**src/rtl/dram_pkg.sv**
```systemverilog
// rtl/dram_pkg.sv - shared encodings and widths for the DRAMCON user-port arbiter
package dram_pkg;

    localparam int DRAM_ADDR_W = 32;
    localparam int DRAM_DATA_W = 128;

    // Arbiter FSM encodings
    typedef enum logic [1:0] {
        ARB_IDLE_S  = 2'd0,
        ARB_ISSUE_S = 2'd1,
        ARB_WAIT_S  = 2'd2
    } arb_state_e;

    // Latched operation of the current owner; reset value is a read
    localparam logic DRAM_CMD_READ  = 1'b0;
    localparam logic DRAM_CMD_WRITE = 1'b1;

    // Index width for an n-entry requester vector, never below one bit
    function automatic int idx_width(input int n);
        return (n > 1) ? $clog2(n) : 1;
    endfunction

endpackage

```
**src/rtl/dram_arbiter_if.sv**
```systemverilog
// rtl/dram_arbiter_if.sv - DRAMCON user-port bundle between arbiter and controller
interface dram_arbiter_if
    import dram_pkg::*;
#(
    parameter int ADDR_W = DRAM_ADDR_W,
    parameter int DATA_W = DRAM_DATA_W
) ();

    logic [ADDR_W-1:0] D_ADR;
    logic [DATA_W-1:0] D_DIN;
    logic              D_WE;
    logic              D_RE;
    logic              D_BUSY;
    logic [DATA_W-1:0] D_DOUT;
    logic              D_DOUTVALID;

    // Arbiter side drives the command, controller side answers
    modport master (
        output D_ADR, D_DIN, D_WE, D_RE,
        input  D_BUSY, D_DOUT, D_DOUTVALID
    );

    modport slave (
        input  D_ADR, D_DIN, D_WE, D_RE,
        output D_BUSY, D_DOUT, D_DOUTVALID
    );

endinterface

```
**src/rtl/rr_pick.sv**
```systemverilog
// rtl/rr_pick.sv - combinational round-robin priority selector
module rr_pick
    import dram_pkg::*;
#(
    parameter int NREQ  = 2,
    parameter int IDX_W = idx_width(NREQ)
) (
    input  logic [NREQ-1:0]  req_i,
    input  logic [IDX_W-1:0] ptr_i,
    output logic [NREQ-1:0]  gnt_o,
    output logic [IDX_W-1:0] idx_o,
    output logic             valid_o
);

    logic [IDX_W-1:0] cand;

    // First requester at or after ptr_i, wrapping modulo NREQ
    always_comb begin
        gnt_o   = '0;
        idx_o   = '0;
        valid_o = 1'b0;
        cand    = '0;
        for (int k = 0; k < NREQ; k++) begin
            cand = IDX_W'((int'(ptr_i) + k) % NREQ);
            if (!valid_o && req_i[cand]) begin
                valid_o     = 1'b1;
                gnt_o[cand] = 1'b1;
                idx_o       = cand;
            end
        end
    end

endmodule

```
**src/rtl/dram_arbiter.sv**
```systemverilog
// rtl/dram_arbiter.sv - round-robin arbiter sharing one DRAMCON user port among NREQ requesters
module dram_arbiter
    import dram_pkg::*;
#(
    parameter int NREQ   = 2,
    parameter int ADDR_W = DRAM_ADDR_W,
    parameter int DATA_W = DRAM_DATA_W
) (
    input  logic                   CLK,
    input  logic                   RST_X,
    input  logic [NREQ-1:0]        REQ_WE,
    input  logic [NREQ-1:0]        REQ_RE,
    input  logic [NREQ*ADDR_W-1:0] REQ_ADR,
    input  logic [NREQ*DATA_W-1:0] REQ_DIN,
    output logic [NREQ-1:0]        REQ_GNT,
    output logic [NREQ-1:0]        REQ_DONE,
    output logic [DATA_W-1:0]      REQ_DOUT,
    output logic                   ARB_IDLE,
    dram_arbiter_if.master         dram
);

    localparam int IDX_W = idx_width(NREQ);

    arb_state_e        state_q, state_d;
    logic [IDX_W-1:0]  owner_q, owner_d;
    logic [IDX_W-1:0]  rr_ptr_q, rr_ptr_d;
    logic [ADDR_W-1:0] adr_q, adr_d;
    logic [DATA_W-1:0] din_q, din_d;
    logic              op_q, op_d;
    logic [NREQ-1:0]   gnt_q, gnt_d;
    logic [NREQ-1:0]   done_q, done_d;
    logic [DATA_W-1:0] dout_q, dout_d;
    logic              err_read_lost_q, err_read_lost_d;

    logic [NREQ-1:0]   pick_gnt;
    logic [IDX_W-1:0]  pick_idx;
    logic              pick_valid;

    rr_pick #(
        .NREQ  (NREQ),
        .IDX_W (IDX_W)
    ) u_rr_pick (
        .req_i   (REQ_WE | REQ_RE),
        .ptr_i   (rr_ptr_q),
        .gnt_o   (pick_gnt),
        .idx_o   (pick_idx),
        .valid_o (pick_valid)
    );

    // State and latched transaction registers
    always_ff @(posedge CLK or negedge RST_X) begin
        if (!RST_X) begin
            state_q         <= ARB_IDLE_S;
            owner_q         <= '0;
            rr_ptr_q        <= '0;
            adr_q           <= '0;
            din_q           <= '0;
            op_q            <= DRAM_CMD_READ;
            gnt_q           <= '0;
            done_q          <= '0;
            dout_q          <= '0;
            err_read_lost_q <= 1'b0;
        end else begin
            state_q         <= state_d;
            owner_q         <= owner_d;
            rr_ptr_q        <= rr_ptr_d;
            adr_q           <= adr_d;
            din_q           <= din_d;
            op_q            <= op_d;
            gnt_q           <= gnt_d;
            done_q          <= done_d;
            dout_q          <= dout_d;
            err_read_lost_q <= err_read_lost_d;
        end
    end

    // Next state: grant in IDLE, wait for busy to rise in ISSUE, fall in WAIT
    always_comb begin
        state_d         = state_q;
        owner_d         = owner_q;
        rr_ptr_d        = rr_ptr_q;
        adr_d           = adr_q;
        din_d           = din_q;
        op_d            = op_q;
        gnt_d           = '0;
        done_d          = '0;
        dout_d          = dout_q;
        err_read_lost_d = err_read_lost_q;
        case (state_q)
            ARB_IDLE_S: begin
                // Busy during calibration blocks all grants
                if (!dram.D_BUSY && pick_valid) begin
                    owner_d  = pick_idx;
                    adr_d    = REQ_ADR[int'(pick_idx)*ADDR_W +: ADDR_W];
                    din_d    = REQ_DIN[int'(pick_idx)*DATA_W +: DATA_W];
                    op_d     = REQ_WE[pick_idx] ? DRAM_CMD_WRITE : DRAM_CMD_READ;
                    gnt_d    = pick_gnt;
                    rr_ptr_d = (int'(pick_idx) == NREQ - 1) ? '0 : pick_idx + 1'b1;
                    state_d  = ARB_ISSUE_S;
                end
            end
            ARB_ISSUE_S: begin
                if (dram.D_BUSY) begin
                    state_d = ARB_WAIT_S;
                end
            end
            ARB_WAIT_S: begin
                if (!dram.D_BUSY) begin
                    done_d[owner_q] = 1'b1;
                    if (op_q == DRAM_CMD_READ) begin
                        dout_d = dram.D_DOUT;
                        // Completion is still reported so the requester never stalls
                        if (!dram.D_DOUTVALID) begin
                            err_read_lost_d = 1'b1;
                        end
                    end
                    state_d = ARB_IDLE_S;
                end
            end
            default: state_d = ARB_IDLE_S;
        endcase
    end

    assign dram.D_WE  = (state_q == ARB_ISSUE_S) && (op_q == DRAM_CMD_WRITE);
    assign dram.D_RE  = (state_q == ARB_ISSUE_S) && (op_q == DRAM_CMD_READ);
    assign dram.D_ADR = adr_q;
    assign dram.D_DIN = din_q;
    assign REQ_GNT    = gnt_q;
    assign REQ_DONE   = done_q;
    assign REQ_DOUT   = dout_q;
    assign ARB_IDLE   = (state_q == ARB_IDLE_S);

`ifndef SYNTHESIS
    a_gnt_onehot: assert property (@(posedge CLK) disable iff (!RST_X) $onehot0(REQ_GNT));
    a_done_onehot: assert property (@(posedge CLK) disable iff (!RST_X) $onehot0(REQ_DONE));
    a_we_re_excl: assert property (@(posedge CLK) disable iff (!RST_X) !(dram.D_WE && dram.D_RE));
    a_cmd_in_issue: assert property (@(posedge CLK) disable iff (!RST_X)
        (dram.D_WE || dram.D_RE) |-> (state_q == ARB_ISSUE_S));
    a_read_not_lost: assert property (@(posedge CLK) disable iff (!RST_X) !err_read_lost_q);
`endif

endmodule

```
**src/flat_wrapper.sv**
```systemverilog
// flat-port wrapper written by rule: the top's interface ports become plain ports
module dram_arbiter_flat import dram_pkg::*;
#(
    parameter int NREQ   = 2,
    parameter int ADDR_W = DRAM_ADDR_W,
    parameter int DATA_W = DRAM_DATA_W
)
  (CLK, RST_X, REQ_WE, REQ_RE, REQ_ADR, REQ_DIN, REQ_GNT, REQ_DONE, REQ_DOUT, ARB_IDLE, dram_D_ADR, dram_D_DIN, dram_D_WE, dram_D_RE, dram_D_BUSY, dram_D_DOUT, dram_D_DOUTVALID);
  dram_arbiter_if #(.ADDR_W(ADDR_W), .DATA_W(DATA_W)) dram_i ();
  input  logic CLK;
  input  logic RST_X;
  input  logic [NREQ-1:0] REQ_WE;
  input  logic [NREQ-1:0] REQ_RE;
  input  logic [NREQ*ADDR_W-1:0] REQ_ADR;
  input  logic [NREQ*DATA_W-1:0] REQ_DIN;
  output logic [NREQ-1:0] REQ_GNT;
  output logic [NREQ-1:0] REQ_DONE;
  output logic [DATA_W-1:0] REQ_DOUT;
  output logic ARB_IDLE;
  output wire logic [$bits(dram_i.D_ADR)-1:0] dram_D_ADR;
  output wire logic [$bits(dram_i.D_DIN)-1:0] dram_D_DIN;
  output wire logic [$bits(dram_i.D_WE)-1:0] dram_D_WE;
  output wire logic [$bits(dram_i.D_RE)-1:0] dram_D_RE;
  input wire logic [$bits(dram_i.D_BUSY)-1:0] dram_D_BUSY;
  input wire logic [$bits(dram_i.D_DOUT)-1:0] dram_D_DOUT;
  input wire logic [$bits(dram_i.D_DOUTVALID)-1:0] dram_D_DOUTVALID;
  assign dram_D_ADR = dram_i.D_ADR;
  assign dram_D_DIN = dram_i.D_DIN;
  assign dram_D_WE = dram_i.D_WE;
  assign dram_D_RE = dram_i.D_RE;
  assign dram_i.D_BUSY = dram_D_BUSY;
  assign dram_i.D_DOUT = dram_D_DOUT;
  assign dram_i.D_DOUTVALID = dram_D_DOUTVALID;
  dram_arbiter #(.NREQ(NREQ), .ADDR_W(ADDR_W), .DATA_W(DATA_W)) u_core (.CLK(CLK), .RST_X(RST_X), .REQ_WE(REQ_WE), .REQ_RE(REQ_RE), .REQ_ADR(REQ_ADR), .REQ_DIN(REQ_DIN), .REQ_GNT(REQ_GNT), .REQ_DONE(REQ_DONE), .REQ_DOUT(REQ_DOUT), .ARB_IDLE(ARB_IDLE), .dram(dram_i));
endmodule
```
**config.mk**
```make
export PLATFORM = ihp-sg13g2
export DESIGN_NAME = dram_arbiter_flat
export DESIGN_NICKNAME = d
export VERILOG_FILES = /design/src/rtl/dram_pkg.sv /design/src/rtl/dram_arbiter_if.sv /design/src/rtl/rr_pick.sv /design/src/rtl/dram_arbiter.sv /design/src/flat_wrapper.sv
export SDC_FILE = /design/constraint.sdc
export NUM_CORES = 1
export LEC_CHECK = 0
export BUFFER_PORTS_ARGS = -buffer_cell sg13g2_buf_4
export CORE_ASPECT_RATIO = 2
export CORE_MARGIN = 20
export CORE_UTILIZATION = 42
export DETAILED_ROUTE_END_ITERATION = 16
export GPL_ROUTABILITY_DRIVEN = 0
export GPL_TIMING_DRIVEN = 0
export PLACE_DENSITY = 0.81
export REMOVE_ABC_BUFFERS = 1
export SLEW_MARGIN = 20
export SYNTH_ARGS = -nofsm -noshare
export SYNTH_HDL_FRONTEND = slang
export SYNTH_SLANG_ARGS = --single-unit
```
**constraint.sdc**
```tcl
create_clock -name CLK -period 0.9 [get_ports CLK]
set_input_delay 0.045 -clock CLK [delete_from_list [all_inputs] [get_ports CLK]]
set_output_delay 0.045 -clock CLK [all_outputs]
set_load 0.03 [all_outputs]
```
## Word-level counts from Yosys, hierarchy flattened

Index checks and enable logic that the tools add are counted.

| cells by class | value |
|---|---|
| add/sub/neg operators | 2 |
| $lt $le $gt $ge | 7 |
| eq/ne operators | 5 |
| shift operators | 2 |
| multiplexer cells | 28 |
| bitwise gates (word level) | 4 |
| reductions and logical operators | 13 |

Operators by type and width:

| kind | number |
|---|---|
| 256-bit by 9-bit variable part select with 128-bit output | 1 |
| 64-bit by 7-bit variable part select with 32-bit output | 1 |
| 2-bit two-way mux | 9 |
| 1-bit two-way mux | 15 |
| 1-bit by 2-bit < comparator with 1-bit output (second input constant) | 4 |
| 1-bit logical AND | 7 |
| 2-bit one-hot mux with 3 select lines | 1 |
| 3-bit AND reduction | 2 |
| 2-bit inequality test (second input constant) | 2 |
| 2-bit bitwise OR | 2 |
| 1-bit demux with 1-bit select | 3 |
| 1-bit >= comparator (second input constant) | 3 |
| 1-bit adder (second input constant) | 2 |
| 2-bit by 1-bit equality test with 1-bit output (second input constant) | 1 |
| 2-bit equality test (second input constant) | 1 |
| 1-bit zero test | 2 |
| 2-bit zero test | 1 |
| 2-bit by 1-bit inequality test with 1-bit output (second input constant) | 1 |
| 1-bit inverter | 2 |
| 2-bit AND reduction | 1 |

| storage, ports and cells | value |
|---|---|
| register bits | 297 |
| input bits | 456 |

## Depth between registers and ports, before layout

Gate-level depths: netlist of the first run.

| depth | value |
|---|---|
| depth in word-level cells | 10 |
| depth in mapped cells | 8 |
| mapped depth without buffers | 4 |

## Modules after synthesis

From an unflattened synthesis of the first run, not the netlist that was laid out.

| second synthesis, totals | value |
|---|---|
| cell total of the unflattened synthesis | 830 |
| area, all modules | 24483.5 um2 |

By module, submodules not included:

| module | times used | cells an instance | area an instance (um2) |
|---|---|---|---|
| dram_arbiter | 1 | 824 | 24434.5 |
| rr_pick | 1 | 6 | 49.0 |

## Least setup slack after synthesis of the first run

Ideal clock, no wire load.

| path | value |
|---|---|
| path kind | reg2reg |
| start | register u_core.state_q[1] |
| end | register u_core.din_q[100], in the netlist u_core.dram.D_DIN[100] |
| data arrival time | 0.854 ns |
| required time | 0.781 ns |
| slack | -0.072 ns |
| cell stages (with the launch flop) | 8 |
| buffers on the path | 3 |
| period minus slack after synthesis | 0.972 ns |
| path through | dfrbpq_1 -> or3_1 -> a221oi_1 -> buf_8 -> buf_16 -> buf_16 -> nand2_2 -> nand2_1 |

| between the ends | value |
|---|---|
| word-level cells in the longest chain between the ends | 2 |

Ends and longest elaborated chain:

| what | line | source |
|---|---|---|
| start, declared | dram_arbiter.sv:24 | `arb_state_e state_q, state_d;` |
| start signal, assigned | dram_arbiter.sv:64 | `state_q <= state_d;` |
| 2-bit zero test | dram_arbiter.sv:89 | `case (state_q)` |
| 2-bit AND reduction (no line) | n/a |  |
| end signal, assigned | dram_arbiter.sv:68 | `din_q <= din_d;` |
| end, declared | dram_arbiter.sv:28 | `logic [DATA_W-1:0] din_q, din_d;` |

Every way passes these cells.
A chain may end at the register's enable or synchronous reset.

## Final worst setup path of the first run

| path | value |
|---|---|
| start | register u_core.state_q[0] |
| end | register u_core.din_q[17], in the netlist u_core.dram.D_DIN[17] |

Same word-level chain as after synthesis.

==> key figures, run 1 <==
Status
  – Status: finished, violations left
  – Violations in the final reports: negative setup slack

Floorplan
  – I/O Pins: 751
  – Total die area: ~0.076 mm2
  – Num rows: between 80 and 90
  – Initial Util: 0.4288
  – Die height: approximately 370 um
  – Horizontal die dimension: around 210 um
  – Std-Cell Core Area: 0.05368 mm2
  – Number of well taps: 0

Drt
  – ANT nets after route: 0
  – Count of unresolved DRC violations after routing: 0
  – Via count: roughly 17000
  – Detailed Route Iter0 Violations: between 1500 and 2000
  – Number of vias per cell: ~7
  – Routed length per instance: roughly 54 um
  – Detailed-routing iteration count for the pre-antenna-repair pass: 5
  – Post-detailed-routing wire length: approximately 130 mm

Final layout
  – Final #Nets: ~2900
  – Total of fill cells in the finished design: around 1100
  – Antenna Diode Count: 0
  – Proportion of layout cells with a drive suffix above 1: 0.4869
  – Layout Utilization: 0.8834
  – Synthesis-to-layout area growth: 106.0%
  – Layout Cells excl Fill: roughly 2400

Power
  – Cell Int Power: about 49000 uW
  – Comb pwr share: 0.412
  – Switching part of the total power: 0.3305
  – Peak supply drop: around 27000 uV
  – Clock Power Share: 0.175
  – Reported leakage power: roughly 1.2 uW
  – Sequential cell fraction of total power: 0.414
  – Pwr/cell area: between 1500 and 2000 mW/mm2
  – Net Switching: about 24000 uW

Global route
  – Largest net degree at the start of global routing: 9
  – GRT Resource Usage Total: 0.1881
  – Number of global-route vias before repair: 15410
  – Remaining Overflow, GRT: 0
  – Wire length of the first global-routing pass: roughly 150 mm
  – Number of antenna violations at the first check in global routing: 0

Logic synthesis
  – Warnings, synthesis: 1
  – Most frequent cell after synthesis: sg13g2_dfrbpq_1
  – Count of distinct cell types in the synthesized netlist: 22
  – Most frequent cells after synthesis: sg13g2_dfrbpq_1, sg13g2_nand2_1, sg13g2_a22oi_1, sg13g2_mux2_1, sg13g2_nand2_2
  – Top-area cell type share of the netlist area: 0.6323
  – Total standard cell area after synthesis: approximately 0.023 mm2
  – Synth Area per Inst: between 20 and 25 um2
  – Largest cells by area after synthesis: sg13g2_dfrbpq_1, sg13g2_mux2_1, sg13g2_nand2_1
  – Sequential fraction of the synthesis area: 0.6323
  – Cell count after synthesis: between 1000 and 1500
  – Leading area contributor after synthesis: sg13g2_dfrbpq_1
  – Most used DFF post-synth: sg13g2_dfrbpq_1
  – Synth Register Bits: roughly 300

Placed design
  – HPWL Detailed: between 60 and 70 mm
  – DP Cell Count: around 1900
  – Port Buf Inserts: about 750

CTS
  – Maximum level of the CTS H-tree: 3
  – TritonCTS clock tree: done
  – Clock transition at path regs: 0.03 ns
  – Max Root-Sink Buffers: 3
  – Clock tree root buffer cell: sg13g2_buf_16
  – Count of clock tree sinks: ~300
  – Clk Latency, worst-skew pair: 0.27 ns
  – Number of buffers added by the clock tree synthesis step: 47

Critical path
  – CP required: 1.03 ns
  – Crit start category: flip-flop
  – Worst endpoint data arrival time: between 1.5 and 2 ns
  – Cell mode on critical path: sg13g2_buf_16
  – Slowest stage cell on the critical path: sg13g2_dfrbpq_2
  – Critical path class: flip-flop to flip-flop
  – Largest stage delay, worst path: roughly 0.2 ns
  – Sequence of cells on the critical path: nor3_2 -> o21ai_1 -> buf_4 -> buf_16 -> buf_16 -> buf_16 -> buf_16 -> buf_1 -> a22oi_1 -> nand2_2
  – Critical path peak fanout: 8
  – Sort of element at the end of the critical path: flip-flop

Timing
  – Final Cycle Share: 1.544
  – Hold Vio Cnt, Final: 0
  – Relative slew slack: 0.8559
  – Count of final max-slew check failures: 0
  – Pins over their fanout limit: 0
  – Period minus WS final: 1.389 ns
  – Setup repair after global routing missed its margin: true
  – Achievable clock frequency: between 0.7 and 0.8 GHz
  – Worst-Margin Slew: ~0.36 ns
  – Number of failing setup endpoints in the final timing report: between 300 and 400
  – Final clock skew: 0.01163 ns
  – PnR worst setup slack: -0.4893 ns

Job
  – Count of maximum capacitance violations: 0

Min path
  – Hold Crit Class: input port to flip-flop
-- through the flow --
| step | worst slack, ns | total power [uW] | area (um2) | setup TNS (ns) | hold WS (ns) |
|---|---|---|---|---|---|
| finish | -0.4893 | 72690 | 47420 | -89.30 | 0.03461 |
| global placement | -10.39 | 45320 | 32400 | -2516.70 | 0.1975 |
| global route | -0.4950 | 73970 | 47420 | -102.48 | -0.004539 |
| floorplan | -6.967 | 39460 | 21520 | -1458.44 | 0.1037 |
| detailed placement | -1.360 | 50550 | 33620 | -255.92 | 0.2013 |
| CTS | -0.2570 | 66540 | 44990 | -60.19 | -0.02910 |
-- registers in the layout, summed over array words and instances, names as in the netlist --
signal             flops
u_core.REQ_DOUT      128
u_core.rr_ptr_q        1
u_core.dram.D_DIN    128
u_core.REQ_DONE        2
u_core.owner_q         1
u_core.op_q            1
u_core.state_q         2
u_core.dram.D_ADR     32
u_core.REQ_GNT         2
-- placed cells by master, fill, tap and decap left out, types with 20 or more instances in the layout --
cell and count:
sg13g2_a22oi_1 160, sg13g2_buf_1 91, sg13g2_buf_16 123, sg13g2_buf_2 20
sg13g2_buf_4 758, sg13g2_buf_8 46, sg13g2_dfrbpq_1 294, sg13g2_dlygate4sd3_1 422
sg13g2_mux2_1 128, sg13g2_nand2_1 109, sg13g2_nand2_2 211
-- layer usage --
layer   part of all wire  vias to the layer above  global-route usage  wire (um)
Metal1                 -                     6549                   -          -
Metal2              0.45                     8430              0.4634      58280
Metal3              0.42                     1554              0.2816      53440
Metal4              0.13                       37             0.03035      16480
Metal5            0.0017                        -                   0        219
-- critical path, delay by kind of cell (launching register included) --
family,cells,cell delay [ns]
AOI/OAI and AO/OA,2,0.26
and+or+nand+nor,2,0.28
DFF,1,0.20
buffers and inverters,6,0.50
-- power by group through the flow --
stage / combinational (uW) / clock, uW / sequential, uW
2_1_floorplan: 5260 / 0 / 34200
3_3_place_gp: 18400 / 0 / 27000
3_5_place_dp: 21700 / 0 / 28800
4_1_cts: 25500 / 12200 / 28800
5_1_grt: 30700 / 13000 / 30300
6_report: 29900 / 12700 / 30100
-- final cells by class --
type                       count  area, um2  share of cell area
timing repair buffer        1410      23130              0.4878
sequential                   297      14560              0.3069
clock buffer                  50       2268             0.04783
inverter                       6      34.47           0.0007270
multi-input combinational    633       7425              0.1566
clock inverter                 1      5.443           0.0001148
-- kinds of logic after synthesis --
family,count (synthesis),share of synthesized area
simple gates,336,0.1208
flops,297,0.6323
compound gates,169,0.07969
mux,128,0.1009
buf+inv,76,0.06631
-- final timing paths --
path | from | endpoint | slack [ns] | cells after the start
worst min register to register | u_core.owner_q$_DFFE_PN0P_ | u_core.REQ_DONE[0]$_DFF_PN0_ | 0.30 | 1
min in group asynchronous | RST_X | u_core.dram.D_DIN[76]$_DFFE_PN0P_ | 0.33 | 3
max in group asynchronous | RST_X | u_core.dram.D_ADR[6]$_DFFE_PN0P_ | -0.16 | 5
worst min-delay path | REQ_ADR[11] | u_core.dram.D_ADR[11]$_DFFE_PN0P_ | 0.03 | 3
worst max-delay path | u_core.state_q[0]$_DFFE_PN0P_ | u_core.dram.D_DIN[17]$_DFFE_PN0P_ | -0.49 | 10
worst max register to register | u_core.state_q[0]$_DFFE_PN0P_ | u_core.dram.D_DIN[17]$_DFFE_PN0P_ | -0.49 | 10
-- timing repair --
action | 4_1_cts | 5_1_grt
endpoints found under the hold margin | 292 | 34
gates resized for setup | 375 | 170
setup buffers | 32 | 45
hold buffers | 388 | 34
setup endpoints to repair | 312 | 372
pin swaps | 91 | 87
Note: power is estimated with default switching activity, not from simulation.
==> inputs of run 2 (changes only) <==
- CORE_UTILIZATION: 42 -> 45
- PLACE_DENSITY: 0.81 -> 0.83
- clock period: 0.9 -> 1.5 ns (I/O delays scaled with it)
==> run 2 against run 1 <==
  * Worst setup slack better by 0.53 ns
  * Critical endpoint is now u_core.dram.D_ADR[5]$_DFFE_PN0P_
  * Combinational power is 49% lower
  * The run now ends clean
  * First-iteration DRC count is 11% lower
  * Largest power group unchanged
  * Power is 44% lower
==> key figures, run 2 (synthesis gave the netlist of run 1 again) <==
Status
  – Status: complete, no violations (was finished, violations left)

Critical path
  – Critical path peak fanout: 8 (unchanged)
  – CP required: 1.64 ns (was 1.03 ns)
  – Worst endpoint data arrival time: 1.60 ns (was 1.52 ns)
  – Critical path class: flip-flop to flip-flop (unchanged)
  – Crit start category: flip-flop (unchanged)
  – Number of cell instances on the worst register-to-register path: 8 (was 10)
  – Sort of element at the end of the critical path: flip-flop (unchanged)
  – Reg2Reg Setup Slack: 0.04 ns (was -0.49 ns)
  – Terminus of the critical flop-to-flop path: u_core.dram.D_ADR[5]$_DFFE_PN0P_ (was u_core.dram.D_DIN[17]$_DFFE_PN0P_)
  – Worst r2r src: u_core.state_q[1]$_DFFE_PN0P_ (was u_core.state_q[0]$_DFFE_PN0P_)

Drt
  – ANT nets after route: 0 (unchanged)
  – Number of vias per cell: 6.723 (was 6.913)
  – Detailed Route Iter0 Violations: 1716 (was 1937)
  – Count of unresolved DRC violations after routing: 0 (unchanged)
  – Post-detailed-routing wire length: 113.0 mm (was 128.4 mm)
  – Detailed-routing iteration count for the pre-antenna-repair pass: 5 (unchanged)
  – Routed length per instance: 49.69 um (was 53.57 um)
  – Via count: 15300 (was 16570)

Final layout
  – Antenna Diode Count: 0 (unchanged)
  – Post-route cell area: 0.04233 mm2 (was 0.04742 mm2)
  – Proportion of layout cells with a drive suffix above 1: 0.4237 (was 0.4869)
  – Most common cell after layout, fill and taps aside: sg13g2_buf_4 (unchanged)
  – Total of fill cells in the finished design: 1272 (was 1095)
  – Flip-flop and latch area: 0.01455 mm2 (was 0.01456 mm2)
  – Synthesis-to-layout area growth: 83.89% (was 106.0%)
  – Final #Nets: 2729 (was 2851)
  – Layout Utilization: 0.8466 (was 0.8834)
  – Top library cells by usage in the layout, fill and taps aside: sg13g2_buf_4, sg13g2_dlygate4sd3_1, sg13g2_dfrbpq_1 (unchanged)
  – Multi-input combinational cell area: 0.006964 mm2 (was 0.007425 mm2)

Floorplan
  – Total die area: 0.07194 mm2 (was 0.07627 mm2)
  – Num rows: 83 (was 86)
  – Die height: 359.8 um (was 371.1 um)
  – Number of well taps: 0 (unchanged)
  – I/O Pins: 751 (unchanged)
  – Horizontal die dimension: 199.9 um (was 205.5 um)
  – Initial Util: 0.4604 (was 0.4288)
  – Std-Cell Core Area: 0.05000 mm2 (was 0.05368 mm2)

Timing
  – PnR worst setup slack: 0.03594 ns (was -0.4893 ns)
  – Hold Vio Cnt, Final: 0 (unchanged)
  – Relative slew slack: 0.8700 (was 0.8559)
  – Worst-Margin Slew: 0.3259 ns (was 0.3614 ns)
  – Pins over their fanout limit: 0 (unchanged)
  – Count of final max-slew check failures: 0 (unchanged)
  – Number of failing setup endpoints in the final timing report: 0 (was 372)
  – Final Cycle Share: 0.9760 (was 1.544)
  – Period minus WS final: 1.464 ns (was 1.389 ns)
  – Final clock skew: 0.009604 ns (was 0.01163 ns)
  – Achievable clock frequency: 0.6830 GHz (was 0.7198 GHz)

CTS
  – Number of buffers added by the clock tree synthesis step: 47 (unchanged)
  – TritonCTS clock tree: done (unchanged)
  – Count of clock tree sinks: 297 (unchanged)
  – Clock tree root buffer cell: sg13g2_buf_16 (unchanged)
  – Maximum level of the CTS H-tree: 3 (unchanged)
  – Clk Latency, worst-skew pair: 0.27 ns (about the same)
  – Clock transition at path regs: 0.03 ns (about the same)
  – Max Root-Sink Buffers: 3 (unchanged)

Min path
  – Hold Crit Class: input port to flip-flop (unchanged)
  – Number of cells on the worst hold path: 3 (unchanged)
  – Worst-case hold path end point: u_core.dram.D_DIN[49]$_DFFE_PN0P_ (was u_core.dram.D_ADR[11]$_DFFE_PN0P_)
  – Worst hold start: REQ_DIN[49] (was REQ_ADR[11])

Placed design
  – HPWL Detailed: 65.43 mm (was 65.24 mm)
  – Port Buf Inserts: 749 (unchanged)
  – Instance area after placement: 0.03361 mm2 (was 0.03362 mm2)
  – Pre-CTS setup slack: -0.4648 ns (was -1.360 ns)

Global route
  – Number of antenna violations at the first check in global routing: 0 (unchanged)
  – Layer with the highest usage after global routing: Metal2 (unchanged)
  – Metal3 usage: 0.2932 (was 0.2816)
  – GRT Resource Usage Total: 0.1918 (was 0.1881)
  – Wire length of the first global-routing pass: 146.9 mm (was 151.8 mm)
  – Number of global-route vias before repair: 15220 (was 15410)
  – Remaining Overflow, GRT: 0 (unchanged)
  – Largest net degree at the start of global routing: 9 (unchanged)
  – GR Util Metal4: 0.02881 (was 0.03035)
  – Metal2 routing resource usage after global routing: 0.4659 (was 0.4634)

Power
  – Reported leakage power: 1.087 uW (was 1.176 uW)
  – Peak supply drop: 15030 uV (was 27360 uV)
  – Pwr/cell area: 958.9 mW/mm2 (was 1533 mW/mm2)
  – Total design power: 40590 uW (was 72690 uW)

Job
  – Count of maximum capacitance violations: 0 (unchanged)
==> run 2: worst max path at each step <==
stage | from | endpoint
global placement | REQ_WE[0] | u_core.dram.D_DIN[15]$_DFFE_PN0P_
CTS | u_core.state_q[1]$_DFFE_PN0P_ | u_core.dram.D_DIN[16]$_DFFE_PN0P_
floorplan | u_core.rr_ptr_q$_DFFE_PN0P_ | u_core.REQ_GNT[1]$_DFF_PN0_
detailed placement | u_core.state_q[1]$_DFFE_PN0P_ | u_core.dram.D_DIN[12]$_DFFE_PN0P_
finish | u_core.state_q[1]$_DFFE_PN0P_ | u_core.dram.D_ADR[5]$_DFFE_PN0P_
global route | u_core.state_q[0]$_DFFE_PN0P_ | u_core.REQ_DOUT[32]$_DFFE_PN0P_
==> run 2: what timing repair did <==
| action | CTS | global route |
|---|---|---|
| pin swaps | 0 | 4 |
| gates resized for setup | 58 | 64 |
| endpoints found under the setup margin | 196 | 188 |
| setup buffers | 1 | 2 |
| hold buffers | 363 | 6 |
| endpoints found under the hold margin | 285 | 6 |
==> run 2: layout make-up <==
cell class	instances	share of cell area
Multi-Input combinational cell	633	0.1645
Timing Repair Buffer	1288	0.4372
Clock buffer	50	0.05358
Sequential cell	297	0.3438
Inverter	6	0.0007716
Clock inverter	1	0.0001286
==> run 2: through the flow <==
step	TNS, ns	instances	hold WS (ns)
final	0	2275	0.03137
after global routing	-0.03586	2275	0.002472
after CTS	0	2267	0.00005637
after detailed placement	-41.33	1852	0.2305
after global placement	-2175.22	1685	0.2267
after floorplan	-1282.13	936	0.1337
==> run 2: report_power, final <==
part / internal [uW] / switching [uW]
logic: 6670 / 8530
registers: 15900 / 2000
clock network: 4860 / 2670
total: 27400 / 13200
==> run 2: routing by layer <==
metal | vias up | wire length [um]
Metal4 | 35 | 12130
Metal3 | 1342 | 49130
Metal2 | 7617 | 51570
Metal1 | 6301 | -
Metal5 | - | 216
==> run 2: critical path: stages (launching register included) <==
cell	delay, ns
sg13g2_dfrbpq_2	0.20
sg13g2_or3_1	0.17
sg13g2_a221oi_1	0.12
sg13g2_buf_4	0.17
sg13g2_buf_4	0.13
sg13g2_buf_4	0.15
sg13g2_buf_2	0.18
sg13g2_nand2_1	0.15
sg13g2_nand2_1	0.07
==> inputs of run 3 (changes only) <==
- CTS_BUF_LIST: default -> sg13g2_buf_8
- REMOVE_ABC_BUFFERS: 1 -> default
==> run 3 against run 2 <==
  * The flow now finishes with violations (negative setup slack)
  * First-iteration DRC count grew 15%
  * Via count up 5.3%
  * Largest power group unchanged
  * Clock skew grew 0.0037 ns
  * Flip-flop and latch count unchanged
  * Design area up 1.9%
  * Sequential power hardly changed
  * Global-route usage is 0.71 points higher
  * Count of clock-buffer cells in the layout shrank 1
==> key figures, run 3 (synthesis gave the netlist of run 1 again) <==
Drt
  – Detailed-routing iteration count for the pre-antenna-repair pass: 5 (unchanged)
  – Routed length per instance: 51.78 um (was 49.69 um)
  – Number of vias per cell: 6.846 (was 6.723)
  – Count of unresolved DRC violations after routing: 0 (unchanged)
  – Detailed Route Iter0 Violations: 1966 (was 1716)
  – ANT nets after route: 0 (unchanged)
  – Via count: 16100 (was 15300)
  – Post-detailed-routing wire length: 121.8 mm (was 113.0 mm)

Power
  – Pwr/cell area: 898.1 mW/mm2 (was 958.9 mW/mm2)
  – Peak supply drop: 11630 uV (was 15030 uV)
  – Total design power: 38750 uW (was 40590 uW)
  – Reported leakage power: 1.068 uW (was 1.087 uW)

Timing
  – Final clock skew: 0.01333 ns (was 0.009604 ns)
  – Count of final max-slew check failures: 0 (unchanged)
  – Relative slew slack: 0.8685 (was 0.8700)
  – Worst-Margin Slew: 0.3297 ns (was 0.3259 ns)
  – PnR worst setup slack: -0.01446 ns (was 0.03594 ns)
  – Achievable clock frequency: 0.6603 GHz (was 0.6830 GHz)
  – Number of failing setup endpoints in the final timing report: 1 (was 0)
  – Hold Vio Cnt, Final: 0 (unchanged)
  – Final Cycle Share: 1.010 (was 0.9760)
  – Period minus WS final: 1.514 ns (was 1.464 ns)
  – Pins over their fanout limit: 0 (unchanged)
  – Worst Hold Slack: 0.003026 ns (was 0.03137 ns)

Critical path
  – Terminus of the critical flop-to-flop path: u_core.dram.D_DIN[101]$_DFFE_PN0P_ (was u_core.dram.D_ADR[5]$_DFFE_PN0P_)
  – Worst endpoint data arrival time: 1.70 ns (was 1.60 ns)
  – Combined buffer and inverter count along the critical path: 8 (was 4)
  – Cell mode on critical path: sg13g2_buf_8 (was sg13g2_buf_4)
  – Number of cell instances on the worst register-to-register path: 10 (was 8)
  – Largest stage delay, worst path: 0.39 ns (was 0.20 ns)
  – Worst r2r src: u_core.state_q[1]$_DFFE_PN0P_ (unchanged)
  – CP required: 1.68 ns (was 1.64 ns)
  – Slowest stage cell on the critical path: sg13g2_dlygate4sd3_1 (was sg13g2_dfrbpq_2)
  – Kind of cell adding the most delay to the critical path: buffers and inverters (unchanged)
  – Crit start category: input port (was flip-flop)
  – Worst setup path startpoint: dram_D_BUSY (was u_core.state_q[1]$_DFFE_PN0P_)
  – Sort of element at the end of the critical path: flip-flop (unchanged)
  – Critical path class: input port to flip-flop (was flip-flop to flip-flop)
  – Reg2Reg Setup Slack: -0.01 ns (was 0.04 ns)
  – Critical path peak fanout: 8 (unchanged)
  – Sequence of cells on the critical path: dlygate4sd3_1 -> buf_8 -> or3_1 -> a221oi_1 -> buf_8 -> buf_8 -> buf_16 -> buf_8 -> buf_16 -> buf_4 -> nand2_2 -> nand2_1 (was or3_1 -> a221oi_1 -> buf_4 -> buf_4 -> buf_4 -> buf_2 -> nand2_1 -> nand2_1)

Global route
  – Wire length of the first global-routing pass: 150.2 mm (was 146.9 mm)
  – GRT Resource Usage Total: 0.1989 (was 0.1918)
  – Largest net degree at the start of global routing: 11 (was 9)
  – Number of antenna violations at the first check in global routing: 0 (unchanged)
  – Number of global-route vias before repair: 15380 (was 15220)
  – Remaining Overflow, GRT: 0 (unchanged)

Min path
  – Worst-case hold path end point: u_core.dram.D_DIN[67]$_DFFE_PN0P_ (was u_core.dram.D_DIN[49]$_DFFE_PN0P_)
  – Number of cells on the worst hold path: 3 (unchanged)
  – Hold Crit Class: input port to flip-flop (unchanged)
  – Worst hold start: REQ_DIN[67] (was REQ_DIN[49])

CTS
  – Max Root-Sink Buffers: 3 (unchanged)
  – Clk Latency, worst-skew pair: 0.31 ns (was 0.27 ns)
  – Clock tree root buffer cell: sg13g2_buf_8 (was sg13g2_buf_16)
  – TritonCTS clock tree: done (unchanged)
  – Clock transition at path regs: 0.04 ns (was 0.03 ns)
  – Maximum level of the CTS H-tree: 3 (unchanged)
  – Count of clock tree sinks: 297 (unchanged)
  – Number of buffers added by the clock tree synthesis step: 47 (unchanged)

Floorplan
  – Std-Cell Core Area: 0.05000 mm2 (unchanged)
  – Total die area: 0.07194 mm2 (unchanged)
  – Horizontal die dimension: 199.9 um (unchanged)
  – I/O Pins: 751 (unchanged)
  – Number of well taps: 0 (unchanged)
  – Num rows: 83 (unchanged)
  – Die height: 359.8 um (unchanged)
  – Initial Util: 0.4604 (unchanged)

Final layout
  – Post-route cell area: 0.04315 mm2 (was 0.04233 mm2)
  – Antenna Diode Count: 0 (unchanged)
  – Top library cells by usage in the layout, fill and taps aside: sg13g2_buf_4, sg13g2_dlygate4sd3_1, sg13g2_dfrbpq_1 (unchanged)
  – Most common cell after layout, fill and taps aside: sg13g2_buf_4 (unchanged)
  – Synthesis-to-layout area growth: 87.45% (was 83.89%)
  – Layout Utilization: 0.8630 (was 0.8466)
  – Proportion of layout cells with a drive suffix above 1: 0.4239 (was 0.4237)
  – Final #Nets: 2806 (was 2729)

Job
  – Count of maximum capacitance violations: 0 (unchanged)

Status
  – Violations in the final reports: negative setup slack
  – Status: finished, violations left (was complete, no violations)

Placed design
  – Pre-CTS setup slack: -0.8779 ns (was -0.4648 ns)
  – HPWL Detailed: 70.57 mm (was 65.43 mm)
  – Instance area after placement: 0.03473 mm2 (was 0.03361 mm2)
  – Port Buf Inserts: 748 (was 749)

Logic synthesis
  – Net count after synthesis: about 1500
## run 3: cell types whose count changed in the layout (fill, tap and decap cells not counted), moves of 5 or more
cell,change
sg13g2_buf_8,+80
sg13g2_dlygate4sd3_1,+58
sg13g2_buf_16,-41
sg13g2_buf_1,-20
sg13g2_nand2_1,+5
sg13g2_nand2_2,-5
## run 3: worst max path at each step
stage / cells after the start / to / slack [ns]
after floorplan: 7 / u_core.dram.D_DIN[100]$_DFFE_PN0P_ / 0.53
after global placement: 1 / u_core.REQ_DOUT[49]$_DFFE_PN0P_ / -0.76
after detailed placement: 10 / u_core.dram.D_DIN[80]$_DFFE_PN0P_ / -0.88
after CTS: 12 / u_core.dram.D_DIN[93]$_DFFE_PN0P_ / 0.005
after global routing: 10 / u_core.dram.D_DIN[101]$_DFFE_PN0P_ / -0.12
final: 12 / u_core.dram.D_DIN[101]$_DFFE_PN0P_ / -0.01
## run 3: layout make-up
type / count / area (um2)
clock inverters: 2 / 23.59
flip-flops and latches: 297 / 14550
inverters: 6 / 32.66
clock buffers: 49 / 1156
plain buffers: 70 / 1502
fillers: 1166 / 6851
multi-input cells: 633 / 6946
repair buffers: 1295 / 18930
## run 3: repair_timing
action,in CTS,in global routing
setup buffers,1,0
hold endpoints to repair,293,41
hold buffers,386,41
pin swaps,0,8
endpoints found under the setup margin,236,115
gates cloned,0,0
gates resized for setup,37,33
## run 3: per-layer routing
| metal | GRT usage | vias up | wire length, um |
|---|---|---|---|
| Metal1 | - | 6443 | - |
| Metal3 | 0.3232 | 1568 | 54750 |
| Metal2 | 0.4550 | 7991 | 51390 |
| Metal5 | 0.0006384 | - | 839 |
| Metal4 | 0.03298 | 100 | 14810 |
## run 3: stage by stage
stage	cells	setup TNS [ns]
after floorplan	1006	0
after global routing	2352	-2.021
after global placement	1754	-186.19
after detailed placement	1872	-75.08
final	2352	-0.01446
after CTS	2310	0
## run 3: worst min-delay path, delay by kind of cell
kind,cells,cell delay (ns)
buffers and inverters,1,0.07
AND/OR/NAND/NOR,1,0.05
AO/OA/AOI/OAI,1,0.06
## run 3: power breakdown
group | internal (uW) | switching [uW] | total, uW
clock | 2430 | 2340 | 4770
sequential | 15800 | 2090 | 17900
combinational | 7190 | 8870 | 16100
total | 25400 | 13300 | 38700
